`config.mk`:
```
export PLATFORM = ihp-sg13g2
export DESIGN_NAME = response_collector
export DESIGN_NICKNAME = d
export VERILOG_FILES = /design/src/rtl/noc_pkg.sv /design/src/rtl/pending_scoreboard.sv /design/src/rtl/response_collector.sv
export SDC_FILE = /design/constraint.sdc
export NUM_CORES = 1
export LEC_CHECK = 0
export ABC_AREA = 1
export BUFFER_PORTS_ARGS = -buffer_cell sg13g2_buf_2
export CORE_UTILIZATION = 50
export DETAILED_ROUTE_END_ITERATION = 10
export PLACE_DENSITY = 0.78
export SLEW_MARGIN = 5
export SYNTH_ARGS = -nofsm -noshare
export SYNTH_HDL_FRONTEND = slang
export SYNTH_SLANG_ARGS = --single-unit
export TNS_END_PERCENT = 1
```
`constraint.sdc`:
```
create_clock -name clk -period 2 [get_ports clk]
set_input_delay 0.4 -clock clk [delete_from_list [all_inputs] [get_ports clk]]
set_output_delay 0.4 -clock clk [all_outputs]
set_load 0.05 [all_outputs]
```
`src/rtl/noc_pkg.sv`:
```
// Shared response-NoC definitions: packet geometry, field offsets and collector FSM states.
// The responder builds packets with the same offsets.
package noc_pkg;

   localparam int DATA_W   = 16;
   localparam int ID_W     = 6;
   localparam int RESP_W   = DATA_W + ID_W + 3;

   localparam int VALID_B  = 0;
   localparam int DEST_LSB = 1;
   localparam int DEST_W   = 2;
   localparam int ID_LSB   = 3;
   localparam int DATA_LSB = ID_LSB + ID_W;

   localparam logic [1:0] IDLE  = 2'd0;
   localparam logic [1:0] POP   = 2'd1;
   localparam logic [1:0] CHECK = 2'd2;

endpackage

```
`src/rtl/pending_scoreboard.sv`:
```
// Outstanding-query table: one bit per reg_id plus a population counter.
// Arbitrates a same-edge issue (set) against a retire (clear).
module pending_scoreboard #(
   parameter int ID_W = noc_pkg::ID_W
) (
   input  logic            clk,
   input  logic            reset,
   input  logic            issue,
   input  logic [ID_W-1:0] issue_id,
   input  logic            retire,
   input  logic [ID_W-1:0] retire_id,
   input  logic [ID_W-1:0] query_id,
   output logic            query_hit,
   output logic            dup,
   output logic [ID_W:0]   pending_cnt,
   output logic [ID_W:0]   cnt_nxt
);

   localparam int DEPTH = 2 ** ID_W;

   logic [DEPTH-1:0] pend_r;
   logic [ID_W:0]    cnt_r;
   logic             same_s;
   logic             set_s;
   logic             clr_s;
   logic             dup_s;
   logic [ID_W:0]    cnt_nxt_s;

   // Issue and retire of the same id in one cycle is a fresh query: the bit stays set, count unchanged.
   always_comb begin
      same_s    = issue && retire && (issue_id == retire_id);
      set_s     = issue && !pend_r[issue_id];
      dup_s     = issue && pend_r[issue_id] && !same_s;
      clr_s     = retire && !same_s;
      cnt_nxt_s = cnt_r + (ID_W+1)'(set_s) - (ID_W+1)'(clr_s);
   end

   // Bit table and counter; a set and a clear never target the same id, so their order is irrelevant.
   always_ff @(posedge clk or negedge reset) begin
      if (!reset) begin
         pend_r <= '0;
         cnt_r  <= '0;
      end else begin
         if (clr_s) begin
            pend_r[retire_id] <= 1'b0;
         end
         if (set_s) begin
            pend_r[issue_id] <= 1'b1;
         end
         cnt_r <= cnt_nxt_s;
      end
   end

   assign query_hit   = pend_r[query_id];
   assign dup         = dup_s;
   assign pending_cnt = cnt_r;
   assign cnt_nxt     = cnt_nxt_s;

endmodule

```
`src/rtl/response_collector.sv`:
```
// Requester-side response sink: pops NoC response packets, validates them against the
// pending-query scoreboard and writes the reply data into the local register file.
module response_collector #(
   parameter int         DATA_W  = noc_pkg::DATA_W,
   parameter int         ID_W    = noc_pkg::ID_W,
   parameter int         RESP_W  = DATA_W + ID_W + 3,
   parameter logic [1:0] MY_PORT = 2'd0
) (
   input  logic              clk,
   input  logic              reset,
   input  logic              empty,
   input  logic [RESP_W-1:0] dataIn,
   output logic              read,
   input  logic              issue,
   input  logic [ID_W-1:0]   issue_id,
   output logic              wr_en,
   output logic [ID_W-1:0]   wr_addr,
   output logic [DATA_W-1:0] wr_data,
   output logic [ID_W:0]     pending_cnt,
   output logic              all_done,
   output logic              err_unexp,
   output logic              err_port,
   output logic              err_dup,
   input  logic              err_clr
);

   import noc_pkg::*;

   localparam int D_LSB = ID_LSB + ID_W;

   logic [1:0]        state_r;
   logic [1:0]        state_nxt_s;
   logic              read_r;
   logic              read_nxt_s;
   logic              wr_en_r;
   logic              wr_en_nxt_s;
   logic [ID_W-1:0]   wr_addr_r;
   logic [DATA_W-1:0] wr_data_r;
   logic              err_unexp_r;
   logic              err_port_r;
   logic              err_dup_r;
   logic              all_done_r;
   logic              retire_s;
   logic              port_bad_s;
   logic              unexp_s;
   logic              hit_s;
   logic              dup_s;
   logic [ID_W:0]     cnt_nxt_s;

   logic              pkt_valid_s;
   logic [1:0]        pkt_dest_s;
   logic [ID_W-1:0]   pkt_id_s;
   logic [DATA_W-1:0] pkt_data_s;

   // dataIn holds the popped packet during CHECK (one cycle after read).
   assign pkt_valid_s = dataIn[VALID_B];
   assign pkt_dest_s  = dataIn[DEST_LSB +: DEST_W];
   assign pkt_id_s    = dataIn[ID_LSB +: ID_W];
   assign pkt_data_s  = dataIn[D_LSB +: DATA_W];

   pending_scoreboard #(
      .ID_W (ID_W)
   ) u_scoreboard (
      .clk         (clk),
      .reset       (reset),
      .issue       (issue),
      .issue_id    (issue_id),
      .retire      (retire_s),
      .retire_id   (pkt_id_s),
      .query_id    (pkt_id_s),
      .query_hit   (hit_s),
      .dup         (dup_s),
      .pending_cnt (pending_cnt),
      .cnt_nxt     (cnt_nxt_s)
   );

   // Next-state and per-packet decision logic.
   always_comb begin
      state_nxt_s = IDLE;
      read_nxt_s  = 1'b0;
      wr_en_nxt_s = 1'b0;
      retire_s    = 1'b0;
      port_bad_s  = 1'b0;
      unexp_s     = 1'b0;
      case (state_r)
         IDLE: begin
            if (!empty) begin
               state_nxt_s = POP;
               read_nxt_s  = 1'b1;
            end else begin
               state_nxt_s = IDLE;
               read_nxt_s  = 1'b0;
            end
         end
         POP: begin
            state_nxt_s = CHECK;
         end
         CHECK: begin
            state_nxt_s = IDLE;
            if (!pkt_valid_s || (pkt_dest_s != MY_PORT)) begin
               port_bad_s = 1'b1;
            end else if (!hit_s) begin
               unexp_s = 1'b1;
            end else begin
               wr_en_nxt_s = 1'b1;
               retire_s    = 1'b1;
            end
         end
         default: begin
            state_nxt_s = IDLE;
         end
      endcase
   end

   // FSM state and registered FIFO / register-file strobes.
   always_ff @(posedge clk or negedge reset) begin
      if (!reset) begin
         state_r    <= IDLE;
         read_r     <= 1'b0;
         wr_en_r    <= 1'b0;
         wr_addr_r  <= '0;
         wr_data_r  <= '0;
         all_done_r <= 1'b0;
      end else begin
         state_r    <= state_nxt_s;
         read_r     <= read_nxt_s;
         wr_en_r    <= wr_en_nxt_s;
         all_done_r <= (cnt_nxt_s == '0) && (state_nxt_s == IDLE);
         if (wr_en_nxt_s) begin
            wr_addr_r <= pkt_id_s;
            wr_data_r <= pkt_data_s;
         end
      end
   end

   // Sticky error flags; a clear wins over a set arriving on the same edge.
   always_ff @(posedge clk or negedge reset) begin
      if (!reset) begin
         err_unexp_r <= 1'b0;
         err_port_r  <= 1'b0;
         err_dup_r   <= 1'b0;
      end else if (err_clr) begin
         err_unexp_r <= 1'b0;
         err_port_r  <= 1'b0;
         err_dup_r   <= 1'b0;
      end else begin
         err_unexp_r <= err_unexp_r | unexp_s;
         err_port_r  <= err_port_r | port_bad_s;
         err_dup_r   <= err_dup_r | dup_s;
      end
   end

   assign read      = read_r;
   assign wr_en     = wr_en_r;
   assign wr_addr   = wr_addr_r;
   assign wr_data   = wr_data_r;
   assign all_done  = all_done_r;
   assign err_unexp = err_unexp_r;
   assign err_port  = err_port_r;
   assign err_dup   = err_dup_r;

endmodule

```
==> results.yml, run 1 <==
run_status:
  status: "complete, but fails checks"
  violations: "max-fanout violations, negative setup slack"
synth:
  synth.avg_cell_area_um2: 14.2
  synth-compound-area-share: 0.133
  postSynthCellCount: 766
  synth_area_mm2: 0.0109
  synth_comb_area_leader: "simple AND/OR/NAND/NOR gates"
  ys_seq_elements: 100
  synthXorXnorAreaFrac: 0.00934
  synthTopCellsByArea: "dfrbpq_1, nand2_1, o21ai_1"
  ys_seq_area_frac: 0.450
  synth_mux_area_frac: 0.0267
  synth_cell_types: 28
  synth_warnings: 1
  synth_top_cells_by_count: "nand2_1, o21ai_1, dfrbpq_1"
  synth.top_cell.area_share: 0.450
  synth_top_cell_by_area: "dfrbpq_1"
  syn-num-nets: 802
  synth_simple_gate_area_frac: 0.310
  synth_most_common_cell: "nand2_1"
  synth_ff_type: "dfrbpq_1"
place:
  hpwlAfterDp_um: 20500
  placed_cells: 993
  postPlaceCellArea_mm2: 0.0128
  dp_worst_setup_slack_ns: -0.399
  place.port_buffers: 70
  gp_congestion: 0.530
layout:
  layout.nets: 1076
  syn_to_final_growth_pct: 30.7
  final_area_mm2: 0.0142
  final_cells: 1050
  diodes: 0
  drive_gt1_frac: 0.225
hold_path:
  hold_end: "state_r[0]"
  hp-class: "input port to flop"
  min_from: "empty"
  hold_depth: 2
sta:
  clock.fmax_mhz: 481
  report.final.slew_viol_count: 0
  finalHoldViolations: 0
  finalSetupTns_ns: -0.127
  fin_crit_sh: 1.04
  fin_hold_ws_ns: 0.221
  tightest_slew_ns: 0.278
  rsz0062_at_grt: "true"
  clock_skew_ns: 0.0150
  fin_ws_ns: -0.0773
  slew_headroom: 0.889
  period_needed_ns: 2.08
  fanout_violations: 1
  setup_viol: 2
routing:
  drc: 0
  first_iter_violations: 621
  first_pass_iters: 5
  routedWlPerCell_um: 27.5
  vias: 6655
  final_antenna_net_count: 0
  drt_wl_total_um: 28900
  vias_per_cell: 6.34
global_routing:
  grt_max_degree: 17
  grt_usage: 0.113
  grt_pass1_wl_um: 42800
  grt_pass1_vias: 6260
  grt_overflow: 0
  antenna_found_initial: 0
run:
  maxCapViolations: 0
setup_path:
  rrSetupSlack_ns: 0.15
  reg2reg_from: "u_scoreboard.pend_r[29]"
  worst_setup_path_start_kind: "input port"
  critical_path_class: "input port to flop"
  cp_data_required_time_ns: 2.19
  r2r_end: "all_done"
  cp_data_arrival_time_ns: 2.26
  reg2regPathDepth: 16
  crit_fanout: 8
  cp-end-kind: "flop"
die:
  start_util: 0.516
  die_h_um: 183
  fp.dieArea_mm2: 0.0333
  io_pins: 71
  core_area_mm2: 0.0211
  rows: 38
  tap_cells: 0
  dieWidth_um: 183
cts:
  clk_path_buf_depth: 2
  tritoncts: "done"
  clk_pin_slew_worst_paths_ns: 0.03
  htree_levels: 4
  cts_buffers: 17
  cts_sinks: 100
  hold_buffers: 0
  clkLatencyLatePin_ns: 0.31
  clockRootBuffer: "buf_8"
power_and_ir_drop:
  p_leak_nw: 544
  vdd_ir_drop_max_mv: 14.4
  powerDensity_mw_per_mm2: 487
==> critical path, stage by stage <==
cell	delay [ns]
buf_16	0.06
buf_1	0.07
nor2_2	0.12
buf_8	0.11
buf_16	0.07
nand3_1	0.08
nand2_1	0.07
nor2_2	0.04
nand2_1	0.03
nand2_1	0.05
nand2_1	0.05
nor2_2	0.06
nand2_2	0.05
nand3_1	0.12
nand2_2	0.07
nand2_2	0.06
nor2_2	0.10
nand2_2	0.08
nand2_2	0.05
buf_1	0.08
nand3_1	0.09
nand2_1	0.07
xnor2_1	0.13
nand2_1	0.08
nor2_1	0.06
==> cell usage in the layout (no fill, tap or decap), drive strengths merged <==
cell type,netlist,layout
nand3b,1,1
nor3,34,34
and2,1,1
inv,36,48
dfrbpq,100,100
mux2,16,16
a21oi,18,18
nand3,38,38
nor4,6,6
or2,1,1
nand4,10,10
nor2,47,47
buf,44,316
xor2,4,4
nor2b,42,42
o21ai,133,133
nand2b,2,2
nand2,223,223
xnor2,3,3
a22oi,7,7
==> repair_timing <==
| item | in CTS | in global routing |
|---|---|---|
| gates resized for setup | 5 | 71 |
| pin swaps | 3 | 32 |
| endpoints found under the setup margin | 11 | 80 |
| hold endpoints to repair | 0 | 0 |
| setup buffers | 5 | 26 |
==> per-layer routing <==
metal	GRT usage	vias up	routed length, um
Metal1	-	3195	-
Metal2	0.281	3041	13700
Metal3	0.174	411	12500
Metal4	0.00997	8	2640
Metal5	0	-	69
==> cell families (layout without fill, tap and decap cells) <==
logic type / after synthesis / count (layout)
and+or+nand+nor: 405 / 405
AOI/OAI and AO/OA: 158 / 158
xor gates and xnor gates: 7 / 7
muxes: 16 / 16
DFF: 100 / 100
buffers and inverters: 80 / 364
==> metrics by stage <==
stage,utilization,power (mW)
after floorplan,-,4.41
after global placement,0.605,4.88
after detailed placement,0.605,4.92
after CTS,0.647,6.80
after global routing,0.674,7.18
final,0.674,6.93
==> flip-flops by register name, indices dropped and copies added, names as in the netlist <==
| name | count |
|---|---|
| u_scoreboard.pending_cnt | 7 |
| err_unexp | 1 |
| wr_en | 1 |
| err_dup | 1 |
| wr_data | 16 |
| err_port | 1 |
| all_done | 1 |
| state_r | 2 |
| wr_addr | 6 |
| u_scoreboard.pend_r | 64 |
==> worst max-delay path by stage <==
stage | from | endpoint | slack [ns] | depth (start not counted)
2_1_floorplan | issue_id[0] | all_done | 0.02 | 21
3_3_place_gp | dataIn[3] | all_done | -0.37 | 25
3_5_place_dp | dataIn[3] | all_done | -0.40 | 25
4_1_cts | dataIn[5] | all_done | 0.005 | 26
5_1_grt | issue_id[1] | all_done | -0.15 | 21
6_report | dataIn[5] | all_done | -0.08 | 25
==> cell type report <==
class	instances	area, um^2
fillers	979	6880
repair buffers	299	2890
multi-input cells	586	5390
clock inverters	12	65.3
clock buffers	17	749
flip-flops and latches	100	4900
inverters	36	229
==> report_power, final <==
part	total (mW)	internal [mW]	switching (mW)
Sequential	3.50	3.27	0.229
Clock	1.86	1.22	0.643
Combinational	1.56	0.610	0.952
(Power assumes the default switching activity.)
==> inputs of run 2 (changes only) <==
--- a/config.mk
+++ b/config.mk
@@ -7,9 +7,9 @@
 export LEC_CHECK = 0
 export ABC_AREA = 1
 export BUFFER_PORTS_ARGS = -buffer_cell sg13g2_buf_2
-export CORE_UTILIZATION = 50
+export CORE_UTILIZATION = 54
 export DETAILED_ROUTE_END_ITERATION = 10
-export PLACE_DENSITY = 0.78
+export PLACE_DENSITY = 0.83
 export SLEW_MARGIN = 5
 export SYNTH_ARGS = -nofsm -noshare
 export SYNTH_HDL_FRONTEND = slang
==> run 2 against run 1 <==
  * The flow still finishes with violations (max-fanout violations, negative setup slack)
  * Largest power group unchanged
  * Final cell count is 2.9% lower
  * Via count is 1.1% lower
  * Count of clock-buffer cells in the layout stayed put
  * Critical path type unchanged
  * Utilization is 3.2 points higher
==> results.yml, run 2 (same netlist as run 1, synthesis figures left out) <==
setup_path:
  critPathMaxStageDelay_ns: 0.18
  crit_top_cell: "nand2_2"
  reg2reg_from: "u_scoreboard.pend_r[27]"
  cp_data_arrival_time_ns: 2.27
  path_cells: "buf_4, buf_8, nor2b_2, buf_2, nand2_1, nand2_1, nor2_2, nand2_2, nand2_2, nand2_2, nor2_2, nand2_2, nand3_1, nand2_2, nand2_2, nor2_2, buf_1, nand4_1, nand3_1, nand2_1, nor2_2, nand2_1, nor2_1"
  r2r_end: "all_done"
  cp_num_buf_inv: 4
  cp_num_cells: 23
  worst_setup_path_start_kind: "input port"
  critical_path_class: "input port to flop"
  crit_fanout: 3
  reg2regPathDepth: 17
  rrSetupSlack_ns: 0.13
  worstSetupEndpoint: "all_done"
  cp_slowest_cell: "nor2b_2"
  cp-startpoint: "dataIn[3]"
  cpLargestDelayFamily: "simple AND/OR/NAND/NOR gates"
  cp_data_required_time_ns: 2.19
  cp-end-kind: "flop"
place:
  hpwlAfterDp_um: 20600
  dp_worst_setup_slack_ns: -0.334
  placed_cells: 981
  place.port_buffers: 70
  postPlaceCellArea_mm2: 0.0127
  gp_congestion: 0.515
die:
  dieWidth_um: 177
  fp.dieArea_mm2: 0.0313
  start_util: 0.549
  die_h_um: 177
  tap_cells: 0
  io_pins: 71
  rows: 37
  core_area_mm2: 0.0198
sta:
  tightest_slew_ns: 0.420
  rsz0062_at_grt: "true"
  fanout_violations: 1
  finalSetupTns_ns: -0.102
  finalHoldViolations: 0
  period_needed_ns: 2.09
  clock_skew_ns: 0.0162
  fin_hold_ws_ns: 0.219
  slew_headroom: 0.832
  fin_ws_ns: -0.0861
  setup_viol: 2
  clock.fmax_mhz: 479
  fin_crit_sh: 1.04
  report.final.slew_viol_count: 0
layout:
  final_area_mm2: 0.0140
  diodes: 0
  drive_gt1_frac: 0.211
  largest_reg_flops: 64
  max_flop_register: "u_scoreboard.pend_r"
  layout.nets: 1046
  final_common_cell: "nand2_1"
  final_cells: 1020
  syn_to_final_growth_pct: 28.4
  final_cell_mix: "nand2_1, buf_1, o21ai_1, dfrbpq_1, buf_2"
  post-route-util: 0.706
cts:
  clk_path_buf_depth: 2
  clk_pin_slew_worst_paths_ns: 0.03
  clockRootBuffer: "buf_8"
  clkLatencyLatePin_ns: 0.31
  cts_sinks: 100
  cts_buffers: 17
  hold_buffers: 0
  tritoncts: "done"
  htree_levels: 4
power_and_ir_drop:
  vdd_ir_drop_max_mv: 6.64
  p_leak_nw: 477
  powerDensity_mw_per_mm2: 491
  power.total_mw: 6.86
routing:
  dr_wl_metal4_um: 2810
  metal3WireLength_um: 12200
  routedWlPerCell_um: 27.5
  first_iter_violations: 625
  drt_wl_total_um: 28100
  drc: 0
  final_antenna_net_count: 0
  vias: 6581
  first_pass_iters: 5
  drt-metal2-wl_um: 12900
  vias_per_cell: 6.45
hold_path:
  hp-class: "input port to flop"
  hold_depth: 2
global_routing:
  grt_pass1_wl_um: 41300
  grt_max_degree: 17
  grt_usage: 0.116
  grt_overflow: 0
  antenna_found_initial: 0
  grt_pass1_vias: 6025
run:
  maxCapViolations: 0
run_status:
  violations: "max-fanout violations, negative setup slack"
  status: "complete, but fails checks"
run 2: cell types whose count changed in the layout (fill, tap and decap cells not counted), moves of 6 or more:
cell,before,now
buf_8,20,27
nand2_2,31,25
buf_2,102,86
nand2_1,192,198
buf_1,156,136
run 2: report_power, final:
| part | internal [mW] | switching, mW |
|---|---|---|
| sequential | 3.27 | 0.239 |
| combinational | 0.575 | 0.933 |
| clock | 1.22 | 0.625 |
| total | 5.07 | 1.80 |
run 2: final cells by class:
type                       count  area (um^2)
clock buffer                  17          749
clock inverter                12         65.3
fill                         892         5830
inverter                      36          225
multi-input combinational    586         5350
sequential                   100         4900
timing repair buffer         269         2690
run 2: what timing repair did:
action	in CTS	in global routing
gates resized for setup	2	57
setup buffers	1	10
setup endpoints to repair	1	45
endpoints found under the hold margin	0	0
pin swaps	0	24
run 2: worst min-delay path by stage:
stage,slack [ns],endpoint,start
2_1_floorplan,0.27,state_r[1],state_r[1]
3_3_place_gp,0.28,err_dup,err_dup
3_5_place_dp,0.29,err_port,err_port
4_1_cts,0.20,err_unexp,err_clr
5_1_grt,0.15,err_dup,err_clr
6_report,0.22,err_unexp,err_clr
run 2: layer usage:
layer	vias up	global-route usage	part of all wire
Metal5	-	0	0.0031
Metal4	14	0.0105	0.10
Metal2	2995	0.286	0.46
Metal1	3129	-	-
Metal3	443	0.180	0.44
run 2: worst reg2reg max path, stage by stage, from the launching register on:
cell	delay (ns)
dfrbpq_1	0.20
nor2b_1	0.08
a21oi_1	0.08
nand4_1	0.14
buf_2	0.10
nand2_1	0.04
nand2_2	0.05
nor2_2	0.06
buf_1	0.07
nand3_1	0.16
nor2_2	0.14
buf_1	0.10
nand4_1	0.14
nand3_1	0.07
nand2_1	0.09
nor2_2	0.07
nand2_1	0.07
nor2_1	0.08
==> inputs of run 3 (changes only) <==
--- a/config.mk
+++ b/config.mk
@@ -14,4 +14,3 @@
 export SYNTH_ARGS = -nofsm -noshare
 export SYNTH_HDL_FRONTEND = slang
 export SYNTH_SLANG_ARGS = --single-unit
-export TNS_END_PERCENT = 1
==> run 3 against run 2 <==
  * The flow still finishes with violations (max-fanout violations, negative setup slack)
  * Non-clock buffer count rose by 5
  * Setup slack lost 0.029 ns
  * Sequential share of layout area shrank 0.21 points
  * Global-route usage did not move
  * Die area unchanged
  * Total power rose by 0.30%
  * Critical path depth down 1
  * Critical endpoint unchanged
  * Largest cell class unchanged
==> results.yml, run 3 (same netlist as run 1, synthesis figures left out) <==
die:
  start_util: 0.549
  tap_cells: 0
  die_h_um: 177
  io_pins: 71
  dieWidth_um: 177
  core_area_mm2: 0.0198
  rows: 37
  fp.dieArea_mm2: 0.0313
layout:
  post-route-util: 0.710
  syn_to_final_growth_pct: 29.2
  max_flop_register: "u_scoreboard.pend_r"
  final_area_mm2: 0.0141
  diodes: 0
  drive_gt1_frac: 0.219
  final_common_cell: "nand2_1"
  largest_reg_flops: 64
  final_cell_mix: "nand2_1, buf_1, o21ai_1, dfrbpq_1, buf_2"
  layout.nets: 1051
  final_cells: 1025
sta:
  fin_crit_sh: 1.06
  slew_headroom: 0.836
  clock_skew_ns: 0.0221
  report.final.slew_viol_count: 0
  fin_ws_ns: -0.115
  fanout_violations: 1
  rsz0062_at_grt: "true"
  period_needed_ns: 2.11
  setup_viol: 2
  clock.fmax_mhz: 473
  finalHoldViolations: 0
  tightest_slew_ns: 0.410
  finalSetupTns_ns: -0.141
  fin_hold_ws_ns: 0.214
cts:
  cts_buffers: 17
  clk_pin_slew_worst_paths_ns: 0.03
  cts_sinks: 100
  clk_path_buf_depth: 2
  clkLatencyLatePin_ns: 0.31
  clockRootBuffer: "buf_8"
  tritoncts: "done"
  hold_buffers: 0
  htree_levels: 4
power_and_ir_drop:
  vdd_ir_drop_max_mv: 7.18
  powerDensity_mw_per_mm2: 490
  power.total_mw: 6.88
  p_leak_nw: 473
setup_path:
  reg2regPathDepth: 17
  critical_path_class: "input port to flop"
  reg2reg_from: "u_scoreboard.pend_r[27]"
  rrSetupSlack_ns: 0.04
  cp_data_arrival_time_ns: 2.30
  cp-end-kind: "flop"
  cp-startpoint: "issue_id[1]"
  worstSetupEndpoint: "all_done"
  cp_data_required_time_ns: 2.19
  r2r_end: "all_done"
  worst_setup_path_start_kind: "input port"
  crit_fanout: 8
place:
  dp_worst_setup_slack_ns: -0.334
  placed_cells: 981
  gp_congestion: 0.515
  place.port_buffers: 70
  postPlaceCellArea_mm2: 0.0127
  hpwlAfterDp_um: 20600
run_status:
  violations: "max-fanout violations, negative setup slack"
  status: "complete, but fails checks"
run:
  maxCapViolations: 0
routing:
  vias_per_cell: 6.49
  routedWlPerCell_um: 27.9
  first_pass_iters: 5
  final_antenna_net_count: 0
  drc: 0
  first_iter_violations: 673
  vias: 6649
  drt_wl_total_um: 28600
global_routing:
  grt_usage: 0.116
  grt_pass1_vias: 6025
  grt_pass1_wl_um: 41300
  grt_max_degree: 17
  grt_overflow: 0
  antenna_found_initial: 0
hold_path:
  hp-class: "input port to flop"
-- run 3: cell count changes in the layout (fill, tap and decap cells not counted) --
| cell | delta |
|---|---|
| nand2_1 | -7 |
| nand2_2 | +7 |
| buf_1 | +5 |
| nor3_1 | -2 |
| nor3_2 | +2 |
| buf_4 | -1 |
| buf_8 | +1 |
-- run 3: worst min-delay path by stage --
stage,startpoint,endpoint,slack (ns),depth (start not counted)
2_1_floorplan,state_r[1],state_r[1],0.27,1
3_3_place_gp,err_dup,err_dup,0.28,2
3_5_place_dp,err_port,err_port,0.29,2
4_1_cts,err_clr,err_unexp,0.20,2
5_1_grt,err_clr,err_dup,0.15,2
6_report,err_clr,err_unexp,0.21,2
-- run 3: what timing repair did --
action / in CTS / in global routing
cloned: 0 / 0
gates resized for setup: 2 / 67
setup buffers: 1 / 15
endpoints found under the setup margin: 1 / 45
pin swaps: 0 / 27
-- run 3: final cells by class --
type	instances	area, um^2
timing repair buffer	274	2730
clock inverter	12	65.3
clock buffer	17	749
sequential	100	4900
fill	883	5740
multi-input combinational	586	5390
inverter	36	225
-- run 3: where the power goes --
group	internal, mW	switching, mW
logic	0.578	0.938
clock network	1.22	0.635
registers	3.27	0.240
total	5.07	1.81
-- run 3: routing by layer --
metal | wire length (um) | vias up | track usage
Metal1 | - | 3132 | -
Metal2 | 13000 | 3048 | 0.286
Metal3 | 12400 | 456 | 0.180
Metal4 | 3140 | 13 | 0.0105
Metal5 | 105 | - | 0
-- run 3: worst max-delay path, stage by stage --
cell	delay, ns
buf_4	0.08
inv_1	0.05
nor2_2	0.05
nand2_2	0.06
buf_8	0.09
nor2b_1	0.05
a21oi_1	0.14
nand4_1	0.15
buf_2	0.10
nand2_1	0.04
nand2_2	0.05
nor2_2	0.06
buf_1	0.07
nand3_1	0.16
nor2_2	0.13
buf_1	0.10
nand4_1	0.14
nand3_1	0.07
nand2_1	0.09
nor2_2	0.07
nand2_1	0.07
nor2_1	0.08
